--- config.mk ---
export PLATFORM = asap7
export DESIGN_NAME = svc_rr_mux
export DESIGN_NICKNAME = d
export VERILOG_FILES = /design/src/rtl/svc_rr_mux.sv
export SDC_FILE = /design/constraint.sdc
export NUM_CORES = 1
export LEC_CHECK = 0
export ABC_AREA = 1
export BUFFER_PORTS_ARGS = -buffer_cell BUFx2_ASAP7_75t_R
export CAP_MARGIN = 20
export CORE_UTILIZATION = 55
export CORNER = BC
export DETAILED_ROUTE_END_ITERATION = 8
export PLACE_DENSITY = 0.86
export SLEW_MARGIN = 20
export SYNTH_ARGS = -nofsm -noshare
export SYNTH_HDL_FRONTEND = slang
export SYNTH_SLANG_ARGS = --single-unit
--- constraint.sdc ---
# times in ps, capacitances in fF
create_clock -name clk -period 750 [get_ports clk]
set_input_delay 112.5 -clock clk [delete_from_list [all_inputs] [get_ports clk]]
set_output_delay 112.5 -clock clk [all_outputs]
set_load 0.5 [all_outputs]
--- src/rtl/svc_rr_mux.sv ---
// svc_rr_mux: N-input valid/ready round-robin stream mux, registered output.
// Optional packet lock: define SVC_RR_MUX_PKT_LOCK_EN.
//
// Ports:
//   clk, rst_n           clock, synchronous active-low reset
//   in_valid/in_ready    per-input handshake (N bits each)
//   in_data              N*WIDTH, input i at [i*WIDTH +: WIDTH]
//   in_last              per-input end-of-packet flag
//   out_valid/out_ready  output handshake
//   out_data, out_last   registered output beat
//   out_grant            one-hot source of the current output beat
module svc_rr_mux #(
  parameter int WIDTH = 32,
  parameter int N     = 4
) (
  input  logic               clk,
  input  logic               rst_n,
  input  logic [N-1:0]       in_valid,
  input  logic [N*WIDTH-1:0] in_data,
  input  logic [N-1:0]       in_last,
  output logic [N-1:0]       in_ready,
  output logic               out_valid,
  output logic [WIDTH-1:0]   out_data,
  output logic               out_last,
  output logic [N-1:0]       out_grant,
  input  logic               out_ready
);

  localparam int IW = $clog2(N);

  logic             accept;
  logic             take;
  logic             adv;
  logic [N-1:0]     grant;
  logic [N-1:0]     rr_gnt;
  logic [IW-1:0]    ptr;
  logic [IW-1:0]    win;
  logic [WIDTH-1:0] mux_data;
  logic             mux_last;

  // First requester after p, wrapping N-1 -> 0.
  function automatic logic [N-1:0] rr_pick(
    input logic [N-1:0]  req,
    input logic [IW-1:0] p
  );
    logic [N-1:0]  g;
    logic          hit;
    logic [IW-1:0] j;
    g   = '0;
    hit = 1'b0;
    for (int k = 1; k <= N; k++) begin
      j = IW'((int'(p) + k) % N);
      if (!hit && req[j]) begin
        g[j] = 1'b1;
        hit  = 1'b1;
      end
    end
    return g;
  endfunction

  function automatic logic [IW-1:0] oh2idx(
    input logic [N-1:0] oh
  );
    logic [IW-1:0] r;
    r = '0;
    for (int i = 0; i < N; i++) begin
      if (oh[i]) r = r | IW'(i);
    end
    return r;
  endfunction

  assign accept   = !out_valid || out_ready;
  assign rr_gnt   = rr_pick(in_valid, ptr);
  assign in_ready = grant & {N{accept}};
  assign take     = |in_ready;
  assign win      = oh2idx(grant);

  always_comb begin
    mux_data = '0;
    mux_last = 1'b0;
    for (int i = 0; i < N; i++) begin
      mux_data = mux_data
               | ({WIDTH{grant[i]}} & in_data[i*WIDTH +: WIDTH]);
      mux_last = mux_last | (grant[i] & in_last[i]);
    end
  end

`ifdef SVC_RR_MUX_PKT_LOCK_EN
  logic         lock;
  logic [N-1:0] lock_gnt;

  // While locked, only the packet owner may be granted; a stalled
  // owner blocks everyone rather than letting another input interleave.
  assign grant = lock ? (in_valid & lock_gnt) : rr_gnt;
  // Fairness rotates per packet, not per beat.
  assign adv   = mux_last;

  always_ff @(posedge clk) begin
    if (!rst_n) begin
      lock     <= 1'b0;
      lock_gnt <= '0;
    end else if (take) begin
      lock     <= !mux_last;
      lock_gnt <= grant;
    end
  end
`else
  assign grant = rr_gnt;
  assign adv   = 1'b1;
`endif

  always_ff @(posedge clk) begin
    if (!rst_n) begin
      out_valid <= 1'b0;
      out_data  <= '0;
      out_last  <= 1'b0;
      out_grant <= '0;
      ptr       <= IW'(N - 1);
    end else if (accept) begin
      out_valid <= take;
      if (take) begin
        out_data  <= mux_data;
        out_last  <= mux_last;
        out_grant <= grant;
        if (adv) ptr <= win;
      end
    end
  end

endmodule
Yosys cells after proc, flatten, opt, wreduce, memory -nomap -nowiden --
Index checks and enable logic that the tools add are counted.
Storage, ports and cells: output and inout port bits 42, input port bits 139, register bits 40
Cells by class: multiplexer cells 26, bitwise logic cells 18, $lt $le $gt $ge 8, reduce and logical (&&, ||, !) cells 14, add/subtract/negate cells 4
Operators by type and width (count):
- $and 32x32->32 | 4
- $or 32x32->32 | 3
- $mux 4 | 4
- $lt 2x3->1 const B | 4
- $mux 1 | 12
- $or 4x4->4 | 3
- $bmux 1 s2 | 4
- $demux 1 s2 | 4
- $ge 2x1->1 const B | 4
- $logic_and 1x1->1 | 7
- $add 2x1->2 const B | 2
- $add 2x2->2 const B | 2
- $and 1x1->1 | 4
- $and 4x4->4 | 1
- $logic_not 1->1 | 4
- $mux 2 | 2
- $reduce_or 4->1 | 1
- $or 1x1->1 | 3
- $reduce_and 2->1 | 1
- $logic_or 1x1->1 | 1

Longest topological paths before layout --
Gate-level depths: netlist of run 1.
word-level depth 17, gate-level depth with buffers 16, depth with buffers taken out 13

Worst setup path after synthesis of run 1 --
Ideal clock, no wire load.
path type input-to-output, start input in_valid[3], end output in_ready[1], path slack 368.7 ps, required time 637.5 ps, stages 8, data arrival time 268.8 ps, path buffers 1, path through NAND3x1 -> NAND2x1 -> NOR2x2 -> NAND2x2 -> NOR3x1 -> NOR3x1 -> BUFx2 -> NOR2x1
Between the ends: cells in the longest elaborated chain, start to end 13, elaborated cells between the ends (all ways) 25
Ends and longest elaborated chain:
- start: declaration | line 18 | input logic [N-1:0] in_valid,
- $bmux 1 s2 | line 53 | if (!hit && req[j]) begin
- $mux 1 (not written as such) | line 53
- $mux 1 | line 53
- $logic_not 1->1 | line 53
- $logic_and 1x1->1 | line 53
- $mux 1 | line 53
- $logic_not 1->1 | line 53
- $logic_and 1x1->1 | line 53
- $mux 1 | line 53
- $logic_not 1->1 | line 53
- $logic_and 1x1->1 | line 53
- $mux 4 (*) | line 53
- $and 4x4->4 (*) | line 74 | assign in_ready = grant & {N{accept}};
- end: declaration | line 21 | output logic [N-1:0] in_ready,
Every way passes the cells marked *; elsewhere a longest branch is shown, timed or not. The select of a mux whose other input is x is not followed.

Worst setup path after layout of run 1 --
start register ptr[0], end output in_ready[2]
Between the ends: cells in the longest elaborated chain, start to end 14, elaborated cells between the ends (all ways) 49
Ends and longest elaborated chain:
- start: declaration | line 36 | logic [IW-1:0] ptr;
- start signal: assignment | line 118 | ptr <= IW'(N - 1);
- start signal: assignment | line 125 | if (adv) ptr <= win;
- branches (longest 12 deep; another with $lt 2x3->1)
- $mux 4 (*) | line 53
- $and 4x4->4 (*) | line 74
Mark *: on every way between the ends. The select of a mux whose other input is x is not followed.

==> flow_metrics.py, run 1 <==
metrics = {
    "outcome": {
        "status": "finished, final reports clean",
    },
    "power_and_ir_drop": {
        "seqPwrFrac_pct": 16.9,
        "cellPowerDensity_mw_per_mm2": 11900,
        "sw_frac_of_total_pct": 53.5,
        "ir_drop_mv": 4.79,
        "leakagePower_uw": 0.0442,
        "p_total_uw": 981,
        "clock_power_share_pct": 5.2,
        "power_frac_comb_pct": 77.9,
        "intPower_uw": 456,
        "power_switching_uw": 525,
    },
    "synthesis": {
        "synth_comb_area_leader": "simple AND/OR/NAND/NOR gates",
        "synth_fa_ha_area_share_pct": 0,
        "synth_area_um2": 69.7,
        "netlist.area_leader.share_pct": 21.6,
        "synth_fp_nets": 842,
        "ys_ff_latch": 40,
        "ys_types": 24,
        "yosys_warnings": 1,
        "synth_compound_area_share_pct": 29.0,
        "ys_seq_area_share_pct": 16.7,
        "synth-main-ff-cell": "DFFHQNx1",
        "synth_area_leader_cell": "AOI21x1",
        "synth-simple-area-share_pct": 35.9,
        "synth_cells": 703,
        "async_flop_share_pct": 0,
        "synth_xor_area_share_pct": 0.251,
        "avgSynthCellArea_um2": 0.0991,
        "synthTopCellsByArea": "AOI21x1, NOR2x1, DFFHQNx1, INVx1, NAND2x1",
    },
    "finish": {
        "utilization_pct": 66.7,
        "area_growth_pct": 18.5,
        "design_area_um2": 82.6,
        "final_nets": 997,
        "layout-drive-gt1-share_pct": 24.7,
        "sequential_cell_area_um2": 11.7,
        "fill_cells": 714,
        "multi_input_area_um2": 45.4,
        "antenna_cells": 0,
    },
    "floorplanning": {
        "fp.dieW_um": 13.3,
        "initial_core_util_pct": 56.3,
        "core.rowCount": 41,
        "die-area_um2": 176,
        "die_h_um": 13.3,
        "io-pin-count": 181,
        "fp.coreArea_um2": 124,
    },
    "clock_tree": {
        "clockRootBuffer": "BUFx4",
        "htree_levels": 2,
        "cts_tree": "built",
        "cts_hold_buf": 0,
        "path_clk_slew_ps": 19,
        "cts.sinks": 40,
        "cts_setup_buffers": 0,
        "clockBufferDepth": 2,
        "post_cts_resized": 0,
        "cts_made_buffers": 5,
        "clock_latency_ps": 43,
    },
    "place": {
        "dpl.hpwl_um": 1260,
        "placed_area_um2": 81.8,
        "gp_congestion": 0.544,
        "port_buffers": 180,
    },
    "worst_setup_path": {
        "path_class": "flip-flop to output pin",
        "cpPeakStageDelay_ps": 103,
        "arrival_ps": 412,
        "end_kind": "output pin",
        "crit_path_top_delay_cell": "DFFHQNx1",
        "rrSetupSlack_ps": 257,
        "startpoint_type": "flip-flop",
        "crit_fanout": 34,
        "crit_path_cell_trace": "NOR2x2 -> NAND2x1 -> NAND2x1 -> NOR2x2 -> NAND2x1 -> OAI21x1 -> NOR2x2 -> NAND2x2 -> NAND2x1 -> INVx1 -> BUFx2",
        "crit_top_cell": "NAND2x1",
        "critPathRequiredTime_ps": 638,
    },
    "run": {
        "drv_cap": 0,
    },
    "timing": {
        "clock.fmax_mhz": 1910,
        "setup_tns_ps": 0,
        "slew_violations": 0,
        "relSlewSlack_pct": 36.2,
        "hold_viol_final": 0,
        "period_share_pct": 69.9,
        "finalSetupViolCount": 0,
        "tightest_slew_ps": 204,
        "min_period_ps": 524,
        "fin_skew_ps": 3.15,
        "rsz0062_at_grt": "false",
    },
    "drt": {
        "drt-initial-drc-count": 58,
        "firstDrtPassIters": 2,
        "drc": 0,
        "postRouteAntennaNets": 0,
        "num_vias": 5840,
        "vias_per_cell": 6.21,
        "avgRoutedWirePerCell_um": 1.72,
        "wirelength_um": 1620,
    },
    "worst_hold_path": {
        "min_path_type": "flip-flop to flip-flop",
    },
    "global_routing": {
        "grt_pass1_vias": 5680,
        "gr-total-overflow": 0,
        "grt_start_max_net_pins": 37,
        "grt_use_total_pct": 11.3,
        "grt_pass1_wl_um": 2590,
    },
}
-- kinds of logic (layout without fill, tap and decap cells) --
| logic type | Yosys count | count (layout) |
|---|---|---|
| AOI/OAI and AO/OA | 174 | 174 |
| xor gates and xnor gates | 1 | 1 |
| buffers and inverters | 233 | 389 |
| DFF | 40 | 40 |
| and+or+nand+nor | 255 | 255 |
-- critical path, delay by kind of cell (launching register included) --
kind / cells / cell delay, ps
flops: 1 / 103
compound gates: 1 / 20
simple gates: 8 / 207
buf+inv: 2 / 22
-- synthesized netlist by cell type (2+ instances only) --
master	instances
AO21x1	2
AOI21x1	129
BUFx12f	3
BUFx2	21
BUFx3	7
BUFx6f	7
DFFHQNx1	40
INVx1	192
NAND2x1	60
NAND2x2	3
NAND3x1	9
NAND3x2	2
NOR2x1	163
NOR2x2	5
NOR3x1	8
NOR3x2	3
OAI21x1	42
-- registers in the layout, summed over array words and instances, names as in the netlist --
name       count
out_last       1
out_data      32
ptr            2
out_grant      4
out_valid      1
-- through the flow --
stage	hold slack, ps	worst slack [ps]	instances
after floorplan	44.9	369	703
after global placement	46.6	270	933
after detailed placement	46.9	263	933
after CTS	47.2	231	941
after global routing	48.5	214	941
final	46.8	226	941
-- placed cells by master, fill, tap and decap left out, types with 5 or more instances in the layout --
master    netlist  final
NAND2x1        60     60
BUFx4           0      5
NAND3x1         9      9
INVx1         192    192
AOI21x1       129    129
NOR3x1          8      8
DFFHQNx1       40     40
BUFx2          21    180
NOR2x1        163    163
BUFx3           7      6
OAI21x1        42     42
NOR2x2          5      5
-- cell type report --
| class | instances | area share [%] |
|---|---|---|
| multi-input cells | 430 | 55.0 |
| repair buffers | 186 | 16.5 |
| flip-flops and latches | 40 | 14.1 |
| inverters | 195 | 10.4 |
| well taps | 82 | 2.90 |
| clock buffers | 7 | 0.901 |
| clock inverters | 1 | 0.0883 |
-- path summary, 6_finish.rpt --
check          startpoint           end  depth (start not counted)
max                ptr[0]   in_ready[2]                         11
min          out_data[31]  out_data[31]                          3
max reg2reg        ptr[1]   out_data[9]                         12
min reg2reg  out_data[31]  out_data[31]                          3
-- routing by layer --
metal	wire [um]	global-route usage, %	vias up
M3	734	21.9	407
M2	576	25.3	2934
M6	0	0	0
M4	191	3.55	122
M1	-	-	2377
M5	115	4.80	0
M7	0	0	-
-- power groups by stage --
stage / Sequential (uW) / Clock (uW) / Combinational (uW)
after floorplan: 156 / 0 / 698
after global placement: 169 / 0 / 752
after detailed placement: 170 / 0 / 760
after CTS: 166 / 52.0 / 762
after global routing: 167 / 54.8 / 799
final: 166 / 51.5 / 764
Note: power is estimated with default switching activity, not from simulation.
==> run 2, diff against run 1 <==
--- a/config.mk
+++ b/config.mk
@@ -5,13 +5,13 @@
 export SDC_FILE = /design/constraint.sdc
 export NUM_CORES = 1
 export LEC_CHECK = 0
-export ABC_AREA = 1
+export ABC_AREA = 0
 export BUFFER_PORTS_ARGS = -buffer_cell BUFx2_ASAP7_75t_R
 export CAP_MARGIN = 20
-export CORE_UTILIZATION = 55
+export CORE_UTILIZATION = 45
 export CORNER = BC
 export DETAILED_ROUTE_END_ITERATION = 8
-export PLACE_DENSITY = 0.86
+export PLACE_DENSITY = 0.83
 export SLEW_MARGIN = 20
 export SYNTH_ARGS = -nofsm -noshare
 export SYNTH_HDL_FRONTEND = slang
==> constraint.sdc (replaced) <==
# times in ps, capacitances in fF
create_clock -name clk -period 540 [get_ports clk]
set_input_delay 81 -clock clk [delete_from_list [all_inputs] [get_ports clk]]
set_output_delay 81 -clock clk [all_outputs]
set_load 0.5 [all_outputs]
==> run 2 against run 1 <==
Global-route usage decreased by 1.1 points. Sequential power decreased by 19%. Clock-buffer cell count increased by 1. Critical path type is now input port to output pin.
==> flow_metrics.py, run 2 <==
metrics = {
    "finish": {
        "final_common_cell": "BUFx2",
        "area_growth_pct": 36.7,
        "design_area_um2": 48.8,
        "regMostFlops": "out_data",
        "sequential_cell_area_um2": 11.7,
        "top_regs": "out_data: 32 flops, out_grant: 4 flops, ptr: 2 flops",
        "layout-drive-gt1-share_pct": 69.8,
        "largest_reg_flops": 32,
        "fill_cells": 430,
        "antenna_cells": 0,
        "layout_common_cells": "BUFx2, OA21x2, INVx1",
        "multi_input_area_um2": 19.2,
        "final_nets": 579,
    },
    "timing": {
        "fin_skew_ps": 2.29,
        "clock.fmax_mhz": 2870,
        "setup_tns_ps": 0,
        "relSlewSlack_pct": 36.8,
        "slew_violations": 0,
        "hold_viol_final": 0,
        "rsz0062_at_grt": "false",
        "min_period_ps": 349,
        "finalSetupViolCount": 0,
        "tightest_slew_ps": 202,
        "period_share_pct": 64.6,
    },
    "drt": {
        "drc": 0,
        "avgRoutedWirePerCell_um": 2.02,
        "firstDrtPassIters": 4,
        "postRouteAntennaNets": 0,
        "num_vias": 3510,
        "vias_per_cell": 6.95,
        "wirelength_um": 1020,
        "drt-initial-drc-count": 94,
    },
    "synthesis": {
        "async_flop_share_pct": 0,
        "synth_area_leader_cell": "DFFHQNx1",
        "synth_compound_area_share_pct": 50.6,
        "ys_ff_latch": 40,
        "ys_seq_area_share_pct": 32.7,
        "synth_fp_nets": 423,
        "synth_cells": 284,
        "synth_xor_area_share_pct": 0,
        "synth_comb_area_leader": "compound AO/OA/AOI/OAI gates",
        "yosys_warnings": 1,
        "synth-main-ff-cell": "DFFHQNx1",
        "synthTopCellsByArea": "DFFHQNx1, OA21x2, AO222x2, AO21x1, INVx1",
        "synth_area_um2": 35.7,
        "netlist.area_leader.share_pct": 32.7,
        "synth_fa_ha_area_share_pct": 0,
        "synth.most_common_cell": "OA21x2",
        "ys_types": 20,
        "synth-simple-area-share_pct": 3.19,
        "yosys-top-cells-count": "OA21x2, INVx1, DFFHQNx1",
        "avgSynthCellArea_um2": 0.126,
    },
    "place": {
        "dpl.hpwl_um": 753,
        "gp_congestion": 0.527,
        "port_buffers": 180,
        "placed_area_um2": 47.8,
    },
    "global_routing": {
        "gr-total-overflow": 0,
        "grt_pass1_wl_um": 1600,
        "grt_start_max_net_pins": 41,
        "grt_pass1_vias": 3449,
        "grt_use_total_pct": 10.2,
    },
    "worst_setup_path": {
        "critPathRequiredTime_ps": 459,
        "worstSetupStartpoint": "in_valid[1]",
        "crit_fanout": 35,
        "reg2reg_from": "ptr[1]",
        "crit_top_cell": "BUFx2",
        "crit_path_top_delay_cell": "AO32x1",
        "end_kind": "output pin",
        "crit_path_cell_trace": "BUFx2 -> NOR2x2 -> AO21x1 -> AO32x1 -> OA21x2 -> BUFx2",
        "ff2ff_path_depth": 4,
        "path_class": "input port to output pin",
        "startpoint_type": "input port",
        "arrival_ps": 268,
        "cpPeakStageDelay_ps": 84,
    },
    "clock_tree": {
        "cts_setup_buffers": 0,
        "cts_hold_buf": 0,
        "clock_latency_ps": 38,
        "cts.sinks": 40,
        "path_clk_slew_ps": 25,
        "htree_levels": 2,
        "cts_made_buffers": 5,
        "clockBufferDepth": 2,
        "clockRootBuffer": "BUFx2",
        "cts_tree": "built",
        "post_cts_resized": 0,
    },
    "worst_hold_path": {
        "min_path_cells": 3,
        "min_path_type": "flip-flop to flip-flop",
        "worstHoldStart": "out_data[29]",
    },
    "outcome": {
        "status": "finished, final reports clean",
    },
    "floorplanning": {
        "die_h_um": 10.9,
        "initial_core_util_pct": 46.6,
        "fp.coreArea_um2": 76.5,
        "io-pin-count": 181,
        "die-area_um2": 119,
        "core.rowCount": 32,
        "fp.dieW_um": 10.9,
    },
    "run": {
        "drv_cap": 0,
    },
    "power_and_ir_drop": {
        "cellPowerDensity_mw_per_mm2": 7090,
        "leakagePower_uw": 0.0277,
        "ir_drop_mv": 1.58,
    },
}
-- run 2: changes by cell type after synthesis, sizes merged, moves of 38 or more --
cell | previous run | this run
AOI21 | 129 | 2
INV | 195 | 43
NAND2 | 63 | 1
NOR2 | 168 | 2
OA21 | 1 | 77
OAI21 | 42 | 4
-- run 2: per-layer routing --
layer	wire length [um]	vias to the layer above	GRT usage (%)	share of wire (%)
M4	141	90	5.18	14
M2	370	1772	22.4	36
M7	0	-	0	0
M5	86	0	5.52	8.4
M6	0	0	0	0
M1	-	1354	-	-
M3	421	294	17.6	41
-- run 2: cell type report --
| class | count | area share (%) |
|---|---|---|
| multi-input cells | 169 | 39.4 |
| repair buffers | 181 | 27.1 |
| flip-flops and latches | 40 | 23.9 |
| inverters | 43 | 3.86 |
| well taps | 64 | 3.83 |
| clock buffers | 8 | 1.94 |
-- run 2: through the flow --
stage	total power, uW	utilization (%)	cells	hold slack (ps)	worst slack (ps)
3_5_place_dp	271	62.5	497	57.0	193
6_report	346	63.7	505	57.7	191
5_1_grt	356	63.7	505	59.4	184
4_1_cts	347	63.7	505	57.9	193
3_3_place_gp	269	62.5	497	56.7	198
2_1_floorplan	233	-	284	55.6	280
-- run 2: cells by family (layout without fill, tap and decap cells) --
kind of cell / count (synthesis) / in the layout
AO/OA/AOI/OAI: 157 / 157
buffers and inverters: 75 / 232
flip-flops: 40 / 40
AND/OR/NAND/NOR: 12 / 12
-- run 2: final timing paths --
path                  end  slack [ps]
min reg2reg  out_data[29]          58
min          out_data[29]          58
max reg2reg  out_data[10]         286
max           in_ready[3]         191
-- run 2: report_power, final --
group	total, uW	internal [uW]	switching (uW)
registers	134	129	5.29
logic	133	80.6	52.3
clock network	78.6	42.0	36.6
-- run 2: critical path, delay by kind of cell --
kind | cells | cell delay, ps
buf+inv | 2 | 35
compound gates | 3 | 137
simple gates | 1 | 10
